$ cat src/rtl/sap_pkg.sv
// Shared definitions for the SAP microcode sequencer: opcodes, control-bit
// positions and the two fetch words every instruction starts with.
package sap_pkg;

    localparam int CW_W = 16;
    typedef logic [CW_W-1:0] cw_t;

    typedef enum logic [3:0] {
        OP_NOP = 4'h0,
        OP_LDA = 4'h1,
        OP_ADD = 4'h2,
        OP_SUB = 4'h3,
        OP_STA = 4'h4,
        OP_LDI = 4'h5,
        OP_JMP = 4'h6,
        OP_JC  = 4'h7,
        OP_JZ  = 4'h8,
        OP_OUT = 4'hE,
        OP_HLT = 4'hF
    } opcode_e;

    // Bit positions inside the control word, MSB first.
    localparam int B_HLT  = 15;
    localparam int B_MI   = 14;
    localparam int B_RI   = 13;
    localparam int B_RO   = 12;
    localparam int B_IO   = 11;
    localparam int B_II   = 10;
    localparam int B_AI   = 9;
    localparam int B_AO   = 8;
    localparam int B_SUMO = 7;
    localparam int B_SUB  = 6;
    localparam int B_BI   = 5;
    localparam int B_OI   = 4;
    localparam int B_CE   = 3;
    localparam int B_CO   = 2;
    localparam int B_J    = 1;
    localparam int B_FI   = 0;

    localparam cw_t CW_HLT  = cw_t'(1 << B_HLT);
    localparam cw_t CW_MI   = cw_t'(1 << B_MI);
    localparam cw_t CW_RI   = cw_t'(1 << B_RI);
    localparam cw_t CW_RO   = cw_t'(1 << B_RO);
    localparam cw_t CW_IO   = cw_t'(1 << B_IO);
    localparam cw_t CW_II   = cw_t'(1 << B_II);
    localparam cw_t CW_AI   = cw_t'(1 << B_AI);
    localparam cw_t CW_AO   = cw_t'(1 << B_AO);
    localparam cw_t CW_SUMO = cw_t'(1 << B_SUMO);
    localparam cw_t CW_SUB  = cw_t'(1 << B_SUB);
    localparam cw_t CW_BI   = cw_t'(1 << B_BI);
    localparam cw_t CW_OI   = cw_t'(1 << B_OI);
    localparam cw_t CW_CE   = cw_t'(1 << B_CE);
    localparam cw_t CW_CO   = cw_t'(1 << B_CO);
    localparam cw_t CW_J    = cw_t'(1 << B_J);
    localparam cw_t CW_FI   = cw_t'(1 << B_FI);

    localparam cw_t CW_T0 = CW_MI | CW_CO;
    localparam cw_t CW_T1 = CW_RO | CW_II | CW_CE;

endpackage

$ cat src/rtl/sap_ucode_rom.sv
// Combinational microcode: (opcode, step, flags) -> control word.
// This is the single place where instruction behaviour is defined.
module sap_ucode_rom
    import sap_pkg::*;
#(
    parameter int OPC_W  = 4,
    parameter int STEP_W = 3
) (
    input  logic [OPC_W-1:0]  i_opcode,
    input  logic [STEP_W-1:0] i_step,
    input  logic              i_flag_c,
    input  logic              i_flag_z,
    output cw_t               o_word
);

    logic [3:0] w_opc;
    logic [3:0] w_step;

    assign w_opc  = 4'(i_opcode);
    assign w_step = 4'(i_step);

    always_comb begin
        o_word = '0;
        if (w_step == 4'd0) begin
            o_word = CW_T0;
        end else if (w_step == 4'd1) begin
            o_word = CW_T1;
        end else begin
            case (w_opc)
                OP_LDA: begin
                    if (w_step == 4'd2)      o_word = CW_MI | CW_IO;
                    else if (w_step == 4'd3) o_word = CW_RO | CW_AI;
                end
                OP_ADD, OP_SUB: begin
                    if (w_step == 4'd2)      o_word = CW_MI | CW_IO;
                    else if (w_step == 4'd3) o_word = CW_RO | CW_BI;
                    else if (w_step == 4'd4) begin
                        o_word = CW_SUMO | CW_AI | CW_FI;
                        if (w_opc == OP_SUB) o_word = o_word | CW_SUB;
                    end
                end
                OP_STA: begin
                    if (w_step == 4'd2)      o_word = CW_MI | CW_IO;
                    else if (w_step == 4'd3) o_word = CW_AO | CW_RI;
                end
                OP_LDI: if (w_step == 4'd2) o_word = CW_IO | CW_AI;
                OP_JMP: if (w_step == 4'd2) o_word = CW_IO | CW_J;
                // A jump not taken leaves T2 empty so early-end can skip it.
                OP_JC:  if (w_step == 4'd2 && i_flag_c) o_word = CW_IO | CW_J;
                OP_JZ:  if (w_step == 4'd2 && i_flag_z) o_word = CW_IO | CW_J;
                OP_OUT: if (w_step == 4'd2) o_word = CW_AO | CW_OI;
                OP_HLT: if (w_step == 4'd2) o_word = CW_HLT;
                default: o_word = '0;
            endcase
        end
    end

endmodule

$ cat src/rtl/sap_microseq.sv
// Microcode sequencer top: T-state counter, early end-of-instruction,
// sticky halt and programming-mode hold, with registered control word.
module sap_microseq
    import sap_pkg::*;
#(
    parameter int  INSN_W    = 8,
    parameter int  OPC_W     = 4,
    parameter int  STEPS     = 5,
    parameter int  EARLY_END = 1,
    localparam int STEP_W    = $clog2(STEPS)
) (
    input  logic              clk,
    input  logic              rst,
    input  logic [INSN_W-1:0] insn,
    input  logic              flag_c,
    input  logic              flag_z,
    input  logic              prog_mode,
    output logic [CW_W-1:0]   ctrl,
    output logic [STEP_W-1:0] step,
    output logic              halted
);

    logic [STEP_W-1:0] r_step;
    logic [STEP_W-1:0] w_step_next;
    logic [STEP_W-1:0] w_cand_step;
    cw_t               r_ctrl;
    cw_t               w_ctrl_next;
    cw_t               w_cand_word;
    logic              r_halted;
    logic              w_halted_next;
    logic              r_prog_hold;
    logic              w_prog_hold_next;
    logic [OPC_W-1:0]  w_opcode;
    logic              w_insn_unused;

    assign w_opcode      = insn[INSN_W-1 -: OPC_W];
    assign w_insn_unused = ^insn[INSN_W-OPC_W-1:0];

    assign w_cand_step = (r_step == STEP_W'(STEPS - 1)) ? '0 : r_step + STEP_W'(1);

    sap_ucode_rom #(
        .OPC_W  (OPC_W),
        .STEP_W (STEP_W)
    ) u_rom (
        .i_opcode (w_opcode),
        .i_step   (w_cand_step),
        .i_flag_c (flag_c),
        .i_flag_z (flag_z),
        .o_word   (w_cand_word)
    );

    always_comb begin
        w_step_next      = r_step;
        w_ctrl_next      = r_ctrl;
        w_halted_next    = r_halted;
        w_prog_hold_next = r_prog_hold;
        if (r_halted) begin
            w_ctrl_next = CW_HLT;
        end else if (prog_mode) begin
            w_step_next      = '0;
            w_ctrl_next      = CW_HLT;
            w_prog_hold_next = 1'b1;
        end else if (r_prog_hold) begin
            // One clean T0 cycle after programming so fetch restarts from scratch.
            w_step_next      = '0;
            w_ctrl_next      = CW_T0;
            w_prog_hold_next = 1'b0;
        end else if (w_cand_word[B_HLT]) begin
            w_step_next   = w_cand_step;
            w_ctrl_next   = CW_HLT;
            w_halted_next = 1'b1;
        end else if ((EARLY_END != 0) && (w_cand_word == '0)) begin
            w_step_next = '0;
            w_ctrl_next = CW_T0;
        end else begin
            w_step_next = w_cand_step;
            w_ctrl_next = w_cand_word;
        end
    end

    always_ff @(negedge clk or negedge rst) begin
        if (!rst) begin
            r_step      <= '0;
            r_ctrl      <= CW_T0;
            r_halted    <= 1'b0;
            r_prog_hold <= 1'b0;
        end else begin
            r_step      <= w_step_next;
            r_ctrl      <= w_ctrl_next;
            r_halted    <= w_halted_next;
            r_prog_hold <= w_prog_hold_next;
        end
    end

    assign ctrl   = r_ctrl;
    assign step   = r_step;
    assign halted = r_halted;

endmodule

$ cat config.mk
export PLATFORM = asap7
export DESIGN_NAME = sap_microseq
export DESIGN_NICKNAME = d
export VERILOG_FILES = /design/src/rtl/sap_pkg.sv /design/src/rtl/sap_ucode_rom.sv /design/src/rtl/sap_microseq.sv
export SDC_FILE = /design/constraint.sdc
export NUM_CORES = 1
export LEC_CHECK = 0
export BUFFER_PORTS_ARGS = -buffer_cell BUFx2_ASAP7_75t_R
export CAP_MARGIN = 20
export CORE_UTILIZATION = 48
export CORNER = TC
export CTS_CLUSTER_DIAMETER = 15
export DETAILED_ROUTE_END_ITERATION = 10
export PLACE_DENSITY = 0.81
export SLEW_MARGIN = 10
export SYNTH_ARGS = -nofsm -noshare
export SYNTH_HDL_FRONTEND = slang
export SYNTH_SLANG_ARGS = --single-unit
export TNS_END_PERCENT = 5
$ cat constraint.sdc
# times in ps, capacitances in fF
create_clock -name clk -period 280 [get_ports clk]
set_clock_uncertainty 10 [all_clocks]
set_input_delay 56 -clock clk [delete_from_list [all_inputs] [get_ports clk]]
set_output_delay 56 -clock clk [all_outputs]
set_load 1 [all_outputs]
==> results of run 1 <==
-- placed cells by master (no fill, tap or decap), types with 2 or more instances in the layout --
cell and n:
AND2x2_ASAP7_75t_R 5, BUFx2_ASAP7_75t_R 7, AND3x1_ASAP7_75t_R 9, INVx1_ASAP7_75t_R 41
AND2x4_ASAP7_75t_R 4, BUFx3_ASAP7_75t_R 45, NAND2x1_ASAP7_75t_R 3, TIEHIx1_ASAP7_75t_R 19
OR2x2_ASAP7_75t_R 2, OA211x2_ASAP7_75t_R 2, AO21x1_ASAP7_75t_R 5, OR3x1_ASAP7_75t_R 2
BUFx6f_ASAP7_75t_R 3, OR4x1_ASAP7_75t_R 2, AND4x1_ASAP7_75t_R 4, NOR2x2_ASAP7_75t_R 3
NOR2x1_ASAP7_75t_R 2, BUFx12f_ASAP7_75t_R 3, OA21x2_ASAP7_75t_R 3, AOI21x1_ASAP7_75t_R 2
DFFASRHQNx1_ASAP7_75t_R 19, INVx2_ASAP7_75t_R 4, AO32x1_ASAP7_75t_R 2
-- sequential cells by signal, indices dropped and copies added, names as in the netlist --
| register | count |
|---|---|
| halted | 1 |
| ctrl | 14 |
| r_prog_hold | 1 |
| step | 3 |
-- layer usage --
layer	vias up	track usage [%]	part of all wire (%)
M4	17	3.291	13
M5	0	2.907	3.5
M6	0	0	0
M3	87	15.46	52
M2	662	12.63	31
M7	-	0	0
M1	545	-	-
-- cells in the mapped netlist, types with 2 or more instances --
master,number
AND2x2_ASAP7_75t_R,8
AND3x1_ASAP7_75t_R,11
AND4x1_ASAP7_75t_R,4
AND5x1_ASAP7_75t_R,2
AO21x1_ASAP7_75t_R,6
AO32x1_ASAP7_75t_R,2
AOI21x1_ASAP7_75t_R,2
BUFx2_ASAP7_75t_R,3
BUFx3_ASAP7_75t_R,2
BUFx6f_ASAP7_75t_R,2
DFFASRHQNx1_ASAP7_75t_R,19
INVx1_ASAP7_75t_R,24
INVx2_ASAP7_75t_R,2
NAND2x1_ASAP7_75t_R,3
NOR2x1_ASAP7_75t_R,5
OA211x2_ASAP7_75t_R,2
OA21x2_ASAP7_75t_R,3
OR2x2_ASAP7_75t_R,2
OR3x1_ASAP7_75t_R,2
OR4x1_ASAP7_75t_R,2
-- layout make-up --
type | count | area, sq um
tie cells | 19 | 0.8311
inverters | 25 | 1.152
flip-flops and latches | 19 | 7.203
clock buffers | 3 | 0.2187
clock inverters | 20 | 0.8748
fillers | 175 | 8.048
well taps | 42 | 1.225
repair buffers | 55 | 5.453
multi-input cells | 65 | 7.450
-- stage by stage --
step           setup TNS, ps  instance area (sq um)
6_report               -2028                  24.41
4_1_cts                -2032                  24.16
3_3_place_gp           -2175                  21.97
2_1_floorplan          -1513                  17.58
3_5_place_dp           -2229                  21.97
5_1_grt                -2159                  24.41
-- logic make-up after synthesis --
family | count (synthesis)
DFF | 19
and+or+nand+nor | 43
xor gates and xnor gates | 2
buffers and inverters | 34
other | 1
AOI/OAI and AO/OA | 20
-- power by group --
part | total (uW) | switching [uW] | internal (uW)
sequential | 65.2 | 3.80 | 61.4
clock | 68.7 | 45.4 | 23.3
combinational | 86.9 | 41.2 | 45.6
total | 221 | 90.5 | 130
-- worst min-delay path by stage --
stage                           from             endpoint
floorplan           halted$_DFF_NN0_  step[0]$_DFFE_NN0N_
global placement    halted$_DFF_NN0_  step[0]$_DFFE_NN0N_
detailed placement  halted$_DFF_NN0_  step[0]$_DFFE_NN0N_
CTS                 halted$_DFF_NN0_  step[0]$_DFFE_NN0N_
global route        halted$_DFF_NN0_  step[0]$_DFFE_NN0N_
finish              halted$_DFF_NN0_  step[0]$_DFFE_NN0N_
-- critical path, cell delays in order, from the launching register on --
cell and delay (ps):
DFFASRHQNx1_ASAP7_75t_R 68, INVx2_ASAP7_75t_R 14, BUFx3_ASAP7_75t_R 19
-- repair_timing --
action                     in CTS  in global routing
gates resized for setup        36                  4
setup buffers                   2                  0
setup endpoints to repair      37                 35
pin swaps                      12                  2
==> PnR_summary.wiki, run 1 <==
{| class="wikitable"
! Metric !! Value
|-
| Status || complete, but fails checks
|-
| Violations in the final reports || negative setup slack
|-
| CTS tree || done
|-
| Place WS || -148.1 ps
|-
| Final Hold Viols || 0
|-
| Critical register-to-register path startpoint || step[1]$_DFFE_NN0N_
|-
| Path type of the worst setup path || flop to output port
|-
| First-pass GRT wire length || 551 um
|-
| Finished Core Util || 75.20%
|-
| Overall die width || 7.772 um
|-
| Master cell of the clock root buffer || BUFx2_ASAP7_75t_R
|-
| Routed vias || approximately 1300
|-
| Maximum number of pins on one net before global-route repair || 11
|-
| Detail-routed via count per cell || approximately 5.3
|-
| Clk pin slew, worst setup/hold paths || 13 ps
|-
| Pwr Total || 220.8 uW
|-
| Flop-to-flop setup slack || -28 ps
|-
| Worst Tran Pin Value || 47.65 ps
|-
| Synth Cell Area || 15.99 sq um
|-
| Synthesis-to-layout area growth || 52.60%
|-
| Crit path capture || step[1]
|-
| Cells on Worst Hold Path || 2
|-
| I/O pin count || 33
|-
| Fraction of the mapped netlist area in simple logic gates || approximately 25%
|-
| Avg Cell Area, Syn || 0.1344 sq um
|-
| Fraction of layout cells with a size suffix above 1 || 44.66%
|-
| Destination of the worst register-to-register timing path || ctrl[9]$_DFF_NN0_
|-
| Cells on worst reg2reg path || 6
|-
| Static Leakage || 0.02106 uW
|-
| Setup crit start kind || flop
|-
| Maximum fanout encountered on the critical timing path || 2
|-
| Async SR Flop Fraction || 100.0%
|-
| Data arrival at the endpoint of the critical path || 301 ps
|-
| Number of standard cells in the final layout excluding fillers || 248
|-
| Adder and majority gate portion of the synthesized area || 0%
|-
| Total core area || 32.46 sq um
|-
| Drt drc || 0
|-
| Number of rows created at floorplan || 21
|-
| Later-pin clock latency in the skew report || 62 ps
|-
| Pwr Density || 9047 nW/um^2
|-
| Vias in the first global route || 1390
|-
| Worst Slack Setup Final || -87.35 ps
|-
| Routed wire length on M4 || 41 um
|-
| Sinks on the clock net || 19
|-
| Die Span Y || between 7 and 8 um
|-
| Cell count after synthesis || 119
|-
| Complex-gate fraction of the synthesized area || 15.13%
|-
| Routed length on M2 || a little under 100 um
|-
| Dominant cells by area after synthesis || DFFASRHQNx1_ASAP7_75t_R 45%, INVx1_ASAP7_75t_R 6.6%, AND3x1_ASAP7_75t_R 6.0%, AND2x2_ASAP7_75t_R 4.4%, AO21x1_ASAP7_75t_R 3.3%
|-
| Number of buffers inserted by port buffering || 28
|-
| Smallest hold slack || 63.00 ps
|-
| Post-synth top area cell || DFFASRHQNx1_ASAP7_75t_R
|-
| Dominant combinational cell family by area after synthesis || simple AND/OR/NAND/NOR gates
|-
| Ys Warns || 1
|-
| Number of routed nets with antenna violations || 0
|-
| Diodes inserted || 0
|-
| Worst setup startpoint || step[1]$_DFFE_NN0N_
|-
| M3 wire len || 165 um
|-
| Placed wire-length estimate after detailed placement || 260.5 um
|-
| Unrepaired setup endpoints after global routing || yes
|-
| Congestion Overflow GR || 0
|-
| Area fraction of the dominant cell type after synthesis || 45.03%
|-
| GRT Total Usage || 7.022%
|-
| Detailed-route wire length per cell || 1.282 um
|-
| Final-report setup violation count || 35
|-
| IR drop worst, VDD || between 5000 and 6000 uV
|-
| Detailed Route Iter0 Violations || 12
|-
| Routed wire length || 318 um
|-
| Starting Density || 49.28%
|-
| Required time of the critical path || 214 ps
|-
| Gp weighted congestion || 0.4975
|-
| Hold Buf Count CTS || 0
|-
| Initial DRT Pass Iterations || 2
|-
| Pins over their slew limit || 0
|-
| Total Die Area || 60.40 sq um
|-
| Xor-xnor portion of the synthesized cell area || between 2 and 2.5%
|-
| Cells after DPL || approximately 220
|-
| Part of the Yosys area used for sequential elements || 45.03%
|-
| Count of distinct cell types in the synthesized netlist || 33
|-
| Tightest slew margin relative to the limit || 85.11%
|-
| H-Tree Level Count || 1
|-
| Register bit count reported by yosys || 19
|-
| Number of max-cap violations || 0
|-
| Most used flip-flop cell after synthesis || DFFASRHQNx1_ASAP7_75t_R
|-
| Type of the tightest min-delay check || flop to flop
|-
| Number of buffers inserted during clock tree synthesis || 3
|-
| Critical path capture point type || output port
|-
| Max Buffers Root-to-Sink || 2
|-
| Layout Nets || 220
|}
(Power assumes the default switching activity.)
==> run 2: changes to the inputs <==
Settings changed: ABC_AREA from default to 1, ABC_CLOCK_PERIOD_IN_PS from default to 280, CORE_UTILIZATION 48 to 50.
==> PnR_summary.wiki, run 2 <==
{| class="wikitable"
! Metric !! Value
|-
| Cell count after synthesis || 161 (+35%)
|-
| Violations in the final reports || negative setup slack
|-
| Maximum fanout encountered on the critical timing path || 2 (unchanged)
|-
| Routed wire length on M4 || 30 um (-27%)
|-
| Unrepaired setup endpoints after global routing || yes
|-
| CTS tree || done
|-
| IR drop worst, VDD || 4279 uV (-21%)
|-
| Data arrival at the endpoint of the critical path || 315 ps (+14 ps)
|-
| First-pass GRT wire length || 642 um (+17%)
|-
| Critical path capture point type || output port
|-
| Number of buffers inserted during clock tree synthesis || 3 (unchanged)
|-
| Smallest hold slack || 67.40 ps (+4.393 ps)
|-
| Max Buffers Root-to-Sink || 2 (unchanged)
|-
| Overall die width || 8.553 um (+10%)
|-
| Routed length on M2 || 127 um (+28%)
|-
| Final Hold Viols || 0 (unchanged)
|-
| Hold Buf Count CTS || 0 (unchanged)
|-
| Clk pin slew, worst setup/hold paths || 14 ps (about the same)
|-
| Most used standard cell by instance count after synthesis || NOR2x1_ASAP7_75t_R
|-
| Type of the tightest min-delay check || flop to flop
|-
| Number of max-cap violations || 0 (unchanged)
|-
| Status || complete, but fails checks
|-
| Final-report setup violation count || 35 (unchanged)
|-
| Detailed Route Iter0 Violations || 4 (-8)
|-
| Worst Slack Setup Final || -100.9 ps (-13.53 ps)
|-
| Sinks on the clock net || 19 (unchanged)
|-
| Commonest cells after routing, fill and taps aside || 58 x BUFx3_ASAP7_75t_R, 41 x INVx1_ASAP7_75t_R, 29 x NOR2x1_ASAP7_75t_R
|-
| Number of routed nets with antenna violations || 0 (unchanged)
|-
| Count of fill cells added during filler insertion || 193 (+10%)
|-
| Vias in the first global route || 1594 (+15%)
|-
| Pwr Density || 8536 nW/um^2 (-5.6%)
|-
| Multi-input gate area in the final layout || 11.52 sq um (+55%)
|-
| Routed wire length || 368 um (+16%)
|-
| Async SR Flop Fraction || 100.0% (unchanged)
|-
| Later-pin clock latency in the skew report || 63 ps (about the same)
|-
| Master cell of the clock root buffer || BUFx2_ASAP7_75t_R
|-
| Ranking of synthesized cells by instance count || 30 x NOR2x1_ASAP7_75t_R, 24 x NAND2x1_ASAP7_75t_R, 23 x INVx1_ASAP7_75t_R, 19 x DFFASRHQNx1_ASAP7_75t_R, 7 x NOR3x1_ASAP7_75t_R
|-
| Most used flip-flop cell after synthesis || DFFASRHQNx1_ASAP7_75t_R
|-
| Static Leakage || 0.02719 uW (+29%)
|-
| Gp weighted congestion || 0.4840 (-2.7%)
|-
| Count of distinct cell types in the synthesized netlist || 33 (unchanged)
|-
| Die Span Y || 8.553 um (+10%)
|-
| Total core area || 40.24 sq um (+24%)
|-
| Number of rows created at floorplan || 23 (+9.5%)
|-
| Detailed-route wire length per cell || 1.179 um (-8.0%)
|-
| Drt drc || 0 (unchanged)
|-
| Initial DRT Pass Iterations || 2 (unchanged)
|-
| Fraction of layout cells with a size suffix above 1 || 43.23% (-1.4 points)
|-
| Tightest slew margin relative to the limit || 80.13% (-5.0 points)
|-
| Starting Density || 53.37% (+4.1 points)
|-
| Register bit count reported by yosys || 19 (unchanged)
|-
| Diodes inserted || 0 (unchanged)
|-
| Congestion Overflow GR || 0 (unchanged)
|-
| Maximum number of pins on one net before global-route repair || 11 (unchanged)
|-
| Ys Warns || 1 (unchanged)
|-
| Final TNS setup || -2231 ps (-203.2 ps)
|-
| Required time of the critical path || 214 ps (about the same)
|-
| Number of standard cells in the final layout excluding fillers || 312 (+26%)
|-
| Synth Cell Area || 21.48 sq um (+34%)
|-
| Placed wire-length estimate after detailed placement || 309.6 um (+19%)
|-
| M3 wire len || 195 um (+18%)
|-
| Pins over their slew limit || 0 (unchanged)
|-
| Synthesis-to-layout area growth || 43.99%
|-
| Most common library cell in the layout ignoring fill and taps || BUFx3_ASAP7_75t_R
|-
| Worst Tran Pin Value || 63.58 ps (+15.93 ps)
|-
| Total Die Area || 73.15 sq um (+21%)
|-
| Number of buffers inserted by port buffering || 28 (unchanged)
|-
| Dominant cells by area after synthesis || DFFASRHQNx1_ASAP7_75t_R 34%, NOR2x1_ASAP7_75t_R 12%, NAND2x1_ASAP7_75t_R 9.8%, NOR3x1_ASAP7_75t_R 5.2%, INVx1_ASAP7_75t_R 4.7%
|-
| GRT Total Usage || 6.606% (-0.42 points)
|-
| Post-synth top area cell || DFFASRHQNx1_ASAP7_75t_R
|-
| Sequential cell area in the final layout || 7.203 sq um (unchanged)
|-
| Avg Cell Area, Syn || 0.1334 sq um (-0.75%)
|-
| Layout Nets || 280 (+27%)
|-
| Cells after DPL || 289 (+29%)
|-
| Largest register FFs || 14 (unchanged)
|-
| Setup crit start kind || flop
|-
| Part of the Yosys area used for sequential elements || 33.54% (-11 points)
|-
| H-Tree Level Count || 1 (unchanged)
|-
| Path type of the worst setup path || flop to output port
|-
| I/O pin count || 33 (unchanged)
|-
| Detail-routed via count per cell || 4.910 (-7.1%)
|-
| Area fraction of the dominant cell type after synthesis || 33.54% (-11 points)
|-
| Routed vias || 1532 (+17%)
|}
## run 2: cell types whose count changed after synthesis, sizes merged, moves of 3 or more
cell,delta
NOR2,+31
NAND2,+26
AND3,-10
NOR3,+8
INV,+7
AND2,-6
AND4,-4
AOI21,+4
NAND3,+4
AO21,-3
OR3,-3
## run 2: report_power, final
group	internal, uW	total [uW]	switching [uW]
Combinational	61.1	128	67.3
Clock	23.3	69.7	46.4
Sequential	60.7	65.8	5.09
## run 2: cells by family (layout without fill, tap and decap cells)
family / Yosys count / after routing / share of synthesized area [%]
AND/OR/NAND/NOR: 83 / 83 / 43.04
other: 1 / 19 / 0.2037
AO/OA/AOI/OAI: 16 / 16 / 8.350
XOR/XNOR: 1 / 1 / 0.7468
flip-flops: 19 / 19 / 33.54
buffers and inverters: 41 / 128 / 14.12
## run 2: timing repair
action | 4_1_cts | 5_1_grt
gates cloned | 0 | 0
resized for setup | 42 | 7
pin swaps | 12 | 3
setup endpoints to repair | 37 | 37
setup buffers | 0 | 1
## run 2: worst max-delay path, cell delays in order, from the launching register on
cell and delay, ps:
DFFASRHQNx1_ASAP7_75t_R 80, INVx6_ASAP7_75t_R 15, BUFx6f_ASAP7_75t_R 17
## run 2: cell type report
cell class                      count  share of cell area (%)
Tie cell                           19                   2.687
Multi-Input combinational cell    100                   37.25
Inverter                           32                   6.082
Timing Repair Buffer               73                   22.82
Clock inverter                     20                   2.829
Sequential cell                    19                   23.29
Clock buffer                        3                  0.7072
Tap cell                           46                   4.338
## run 2: layer usage
layer	GRT usage, %	part of all wire [%]
M5	2.520	3.8
M7	0	0
M6	0	0
M3	14.35	53
M2	12.44	35
M4	2.740	8.2
## run 2: metrics by stage
stage	util [%]	power, uW	setup WS (ps)	area [sq um]
2_1_floorplan	-	168.1	-116.4	22.69
3_3_place_gp	70.98	199.4	-138.1	28.56
3_5_place_dp	70.98	200.7	-143.4	28.56
4_1_cts	75.83	262.4	-101.4	30.52
5_1_grt	76.85	276.6	-105.5	30.92
6_report	76.85	264.0	-100.9	30.92
## run 2: worst paths after layout
path,startpoint,end,slack [ps],cells past startpoint
max,step[0]$_DFFE_NN0N_,step[0],-101,2
min,halted$_DFF_NN0_,r_prog_hold$_DFFE_NN0N_,67,1
max reg2reg,step[0]$_DFFE_NN0N_,ctrl[5]$_DFF_NN0_,-41,9
min reg2reg,halted$_DFF_NN0_,r_prog_hold$_DFFE_NN0N_,67,1
max in group asynchronous,rst,step[2]$_DFFE_NN0N_,83,2
min in group asynchronous,rst,ctrl[1]$_DFF_NN0_,123,1
==> run 3: changes to the inputs <==
Settings changed: RECOVER_POWER from default to 50.
==> PnR_summary.wiki, run 3 (same netlist as run 2, synthesis figures left out) <==
{| class="wikitable"
! Metric !! Value
|-
| DP Area || 28.56 sq um (unchanged)
|-
| Die Span Y || 8.553 um (unchanged)
|-
| IR drop worst, VDD || 4275 uV (about the same)
|-
| Worst-path cell with the longest stage delay || DFFASRHQNx1_ASAP7_75t_R
|-
| Worst Tran Pin Value || 63.58 ps (unchanged)
|-
| Count of fill cells added during filler insertion || 195 (+1.0%)
|-
| Unrepaired setup endpoints after global routing || yes
|-
| Diodes inserted || 0 (unchanged)
|-
| Smallest hold slack || 67.40 ps (unchanged)
|-
| Cells on Worst Hold Path || 1 (unchanged)
|-
| Clk pin slew, worst setup/hold paths || 14 ps (about the same)
|-
| Sinks on the clock net || 19 (unchanged)
|-
| CTS tree || done
|-
| Pins over their slew limit || 0 (unchanged)
|-
| Type of the tightest min-delay check || flop to flop
|-
| GRT Total Usage || 6.606% (unchanged)
|-
| Switching Fraction || 45.05% (about the same)
|-
| First-pass GRT wire length || 642 um (unchanged)
|-
| Critical-path cell list || INVx6 > BUFx6f
|-
| Total core area || 40.24 sq um (unchanged)
|-
| Routed wire length || 368 um (unchanged)
|-
| Vias in the first global route || 1594 (unchanged)
|-
| Detailed-route wire length per cell || 1.179 um (unchanged)
|-
| Number of rows created at floorplan || 23 (unchanged)
|-
| Starting Density || 53.37% (unchanged)
|-
| Critical path capture point type || output port
|-
| Largest register FFs || 14 (unchanged)
|-
| Layout Nets || 280 (unchanged)
|-
| Max Buffers Root-to-Sink || 2 (unchanged)
|-
| Maximum number of pins on one net before global-route repair || 11 (unchanged)
|-
| Number of routed nets with antenna violations || 0 (unchanged)
|-
| Part of the power in registers || 25.0% (about the same)
|-
| Placed wire-length estimate after detailed placement || 309.6 um (unchanged)
|-
| Detail-routed via count per cell || 4.910 (unchanged)
|-
| Gp weighted congestion || 0.4840 (unchanged)
|-
| Final-report setup violation count || 35 (unchanged)
|-
| Fraction of layout cells with a size suffix above 1 || 43.23% (unchanged)
|-
| Switching component of the power || 118.8 uW (about the same)
|-
| Master cell of the clock root buffer || BUFx2_ASAP7_75t_R
|-
| Tightest slew margin relative to the limit || 80.13% (unchanged)
|-
| Total stage count of the critical path || 2 (unchanged)
|-
| Drt drc || 0 (unchanged)
|-
| Most common library cell in the layout ignoring fill and taps || BUFx3_ASAP7_75t_R
|-
| Violations in the final reports || negative setup slack
|-
| CP top delay family || flip-flops
|-
| Maximum fanout encountered on the critical timing path || 2 (unchanged)
|-
| Later-pin clock latency in the skew report || 63 ps (about the same)
|-
| Static Leakage || 0.02713 uW (-0.25%)
|-
| Routed vias || 1532 (unchanged)
|-
| Path type of the worst setup path || flop to output port
|-
| Comb power frac || 48.6% (about the same)
|-
| Slowest cell delay on critical path || 80 ps (about the same)
|-
| Internal power of the cells || 144.9 uW (-0.12%)
|-
| I/O pin count || 33 (unchanged)
|-
| Pwr Density || 8538 nW/um^2 (about the same)
|-
| Data arrival at the endpoint of the critical path || 315 ps (about the same)
|-
| Pwr Total || 263.8 uW (about the same)
|-
| Congestion Overflow GR || 0 (unchanged)
|-
| Crit path buf inv count || 2 (unchanged)
|-
| Worst Slack Setup Final || -100.9 ps (unchanged)
|-
| Initial DRT Pass Iterations || 2 (unchanged)
|-
| Total Die Area || 73.15 sq um (unchanged)
|-
| Overall die width || 8.553 um (unchanged)
|-
| Cells after DPL || 289 (unchanged)
|-
| Final TNS setup || -2231 ps (unchanged)
|-
| Number of buffers inserted by port buffering || 28 (unchanged)
|-
| Synthesis-to-layout area growth || 43.86% (about the same)
|-
| Required time of the critical path || 214 ps (about the same)
|-
| Cells on worst reg2reg path || 9 (unchanged)
|-
| Number of max-cap violations || 0 (unchanged)
|-
| Hold Buf Count CTS || 0 (unchanged)
|-
| Detailed Route Iter0 Violations || 4 (unchanged)
|-
| Setup crit start kind || flop
|-
| Post-route cell area || 30.90 sq um (about the same)
|-
| Clock power share || 26.4% (about the same)
|-
| Commonest cells after routing, fill and taps aside || 56 x BUFx3_ASAP7_75t_R, 41 x INVx1_ASAP7_75t_R, 29 x NOR2x1_ASAP7_75t_R
|-
| Number of buffers inserted during clock tree synthesis || 3 (unchanged)
|-
| H-Tree Level Count || 1 (unchanged)
|-
| Final Hold Viols || 0 (unchanged)
|-
| Number of standard cells in the final layout excluding fillers || 312 (unchanged)
|-
| Status || complete, but fails checks
|}
## run 3: cell types whose count changed in the layout (fill, tap and decap cells not counted)
cell,previous run,this run
BUFx2_ASAP7_75t_R,7,9
BUFx3_ASAP7_75t_R,58,56
## run 3: cell type report
class / count / area [sq um] / share of cell area (%)
multi-input cells: 100 / 11.52 / 37.28
flip-flops and latches: 19 / 7.203 / 23.31
repair buffers: 73 / 7.028 / 22.75
inverters: 32 / 1.881 / 6.088
well taps: 46 / 1.341 / 4.342
clock inverters: 20 / 0.8748 / 2.832
tie cells: 19 / 0.8311 / 2.690
clock buffers: 3 / 0.2187 / 0.7079
## run 3: worst paths after layout
check | from | end | slack [ps]
max | step[0]$_DFFE_NN0N_ | step[0] | -101
min | halted$_DFF_NN0_ | r_prog_hold$_DFFE_NN0N_ | 67
max reg2reg | step[0]$_DFFE_NN0N_ | ctrl[5]$_DFF_NN0_ | -41
min reg2reg | halted$_DFF_NN0_ | r_prog_hold$_DFFE_NN0N_ | 67
max in group asynchronous | rst | step[2]$_DFFE_NN0N_ | 81
min in group asynchronous | rst | ctrl[1]$_DFF_NN0_ | 122
## run 3: power by group through the flow
stage	Clock (uW)	Sequential [uW]	Combinational, uW
6_report	69.7	65.8	128
5_1_grt	76.8	65.9	134
4_1_cts	70.7	65.8	126
3_5_place_dp	16.2	66.8	118
3_3_place_gp	16.2	66.7	116
2_1_floorplan	16.2	66.1	85.8
## run 3: metrics by stage
stage	utilization, %	worst slack, ps
global placement	70.98	-138.1
global route	76.78	-105.5
detailed placement	70.98	-143.4
finish	76.78	-100.9
floorplan	-	-116.4
CTS	75.83	-101.4
## run 3: repair_timing
action                                  4_1_cts  5_1_grt
endpoints found under the setup margin       37       37
pin swaps                                    12        3
gates resized for setup                      42        7
hold endpoints to repair                      0        0
setup buffers                                 0        1
## run 3: routing by layer
| layer | GRT usage, % | part of all wire [%] | vias to the layer above | wire, um |
|---|---|---|---|---|
| M1 | - | - | 661 | - |
| M2 | 12.44 | 35 | 782 | 127 |
| M3 | 14.35 | 53 | 73 | 195 |
| M4 | 2.740 | 8.2 | 16 | 30 |
| M5 | 2.520 | 3.8 | 0 | 14 |
| M6 | 0 | 0 | 0 | 0 |
| M7 | 0 | 0 | - | 0 |
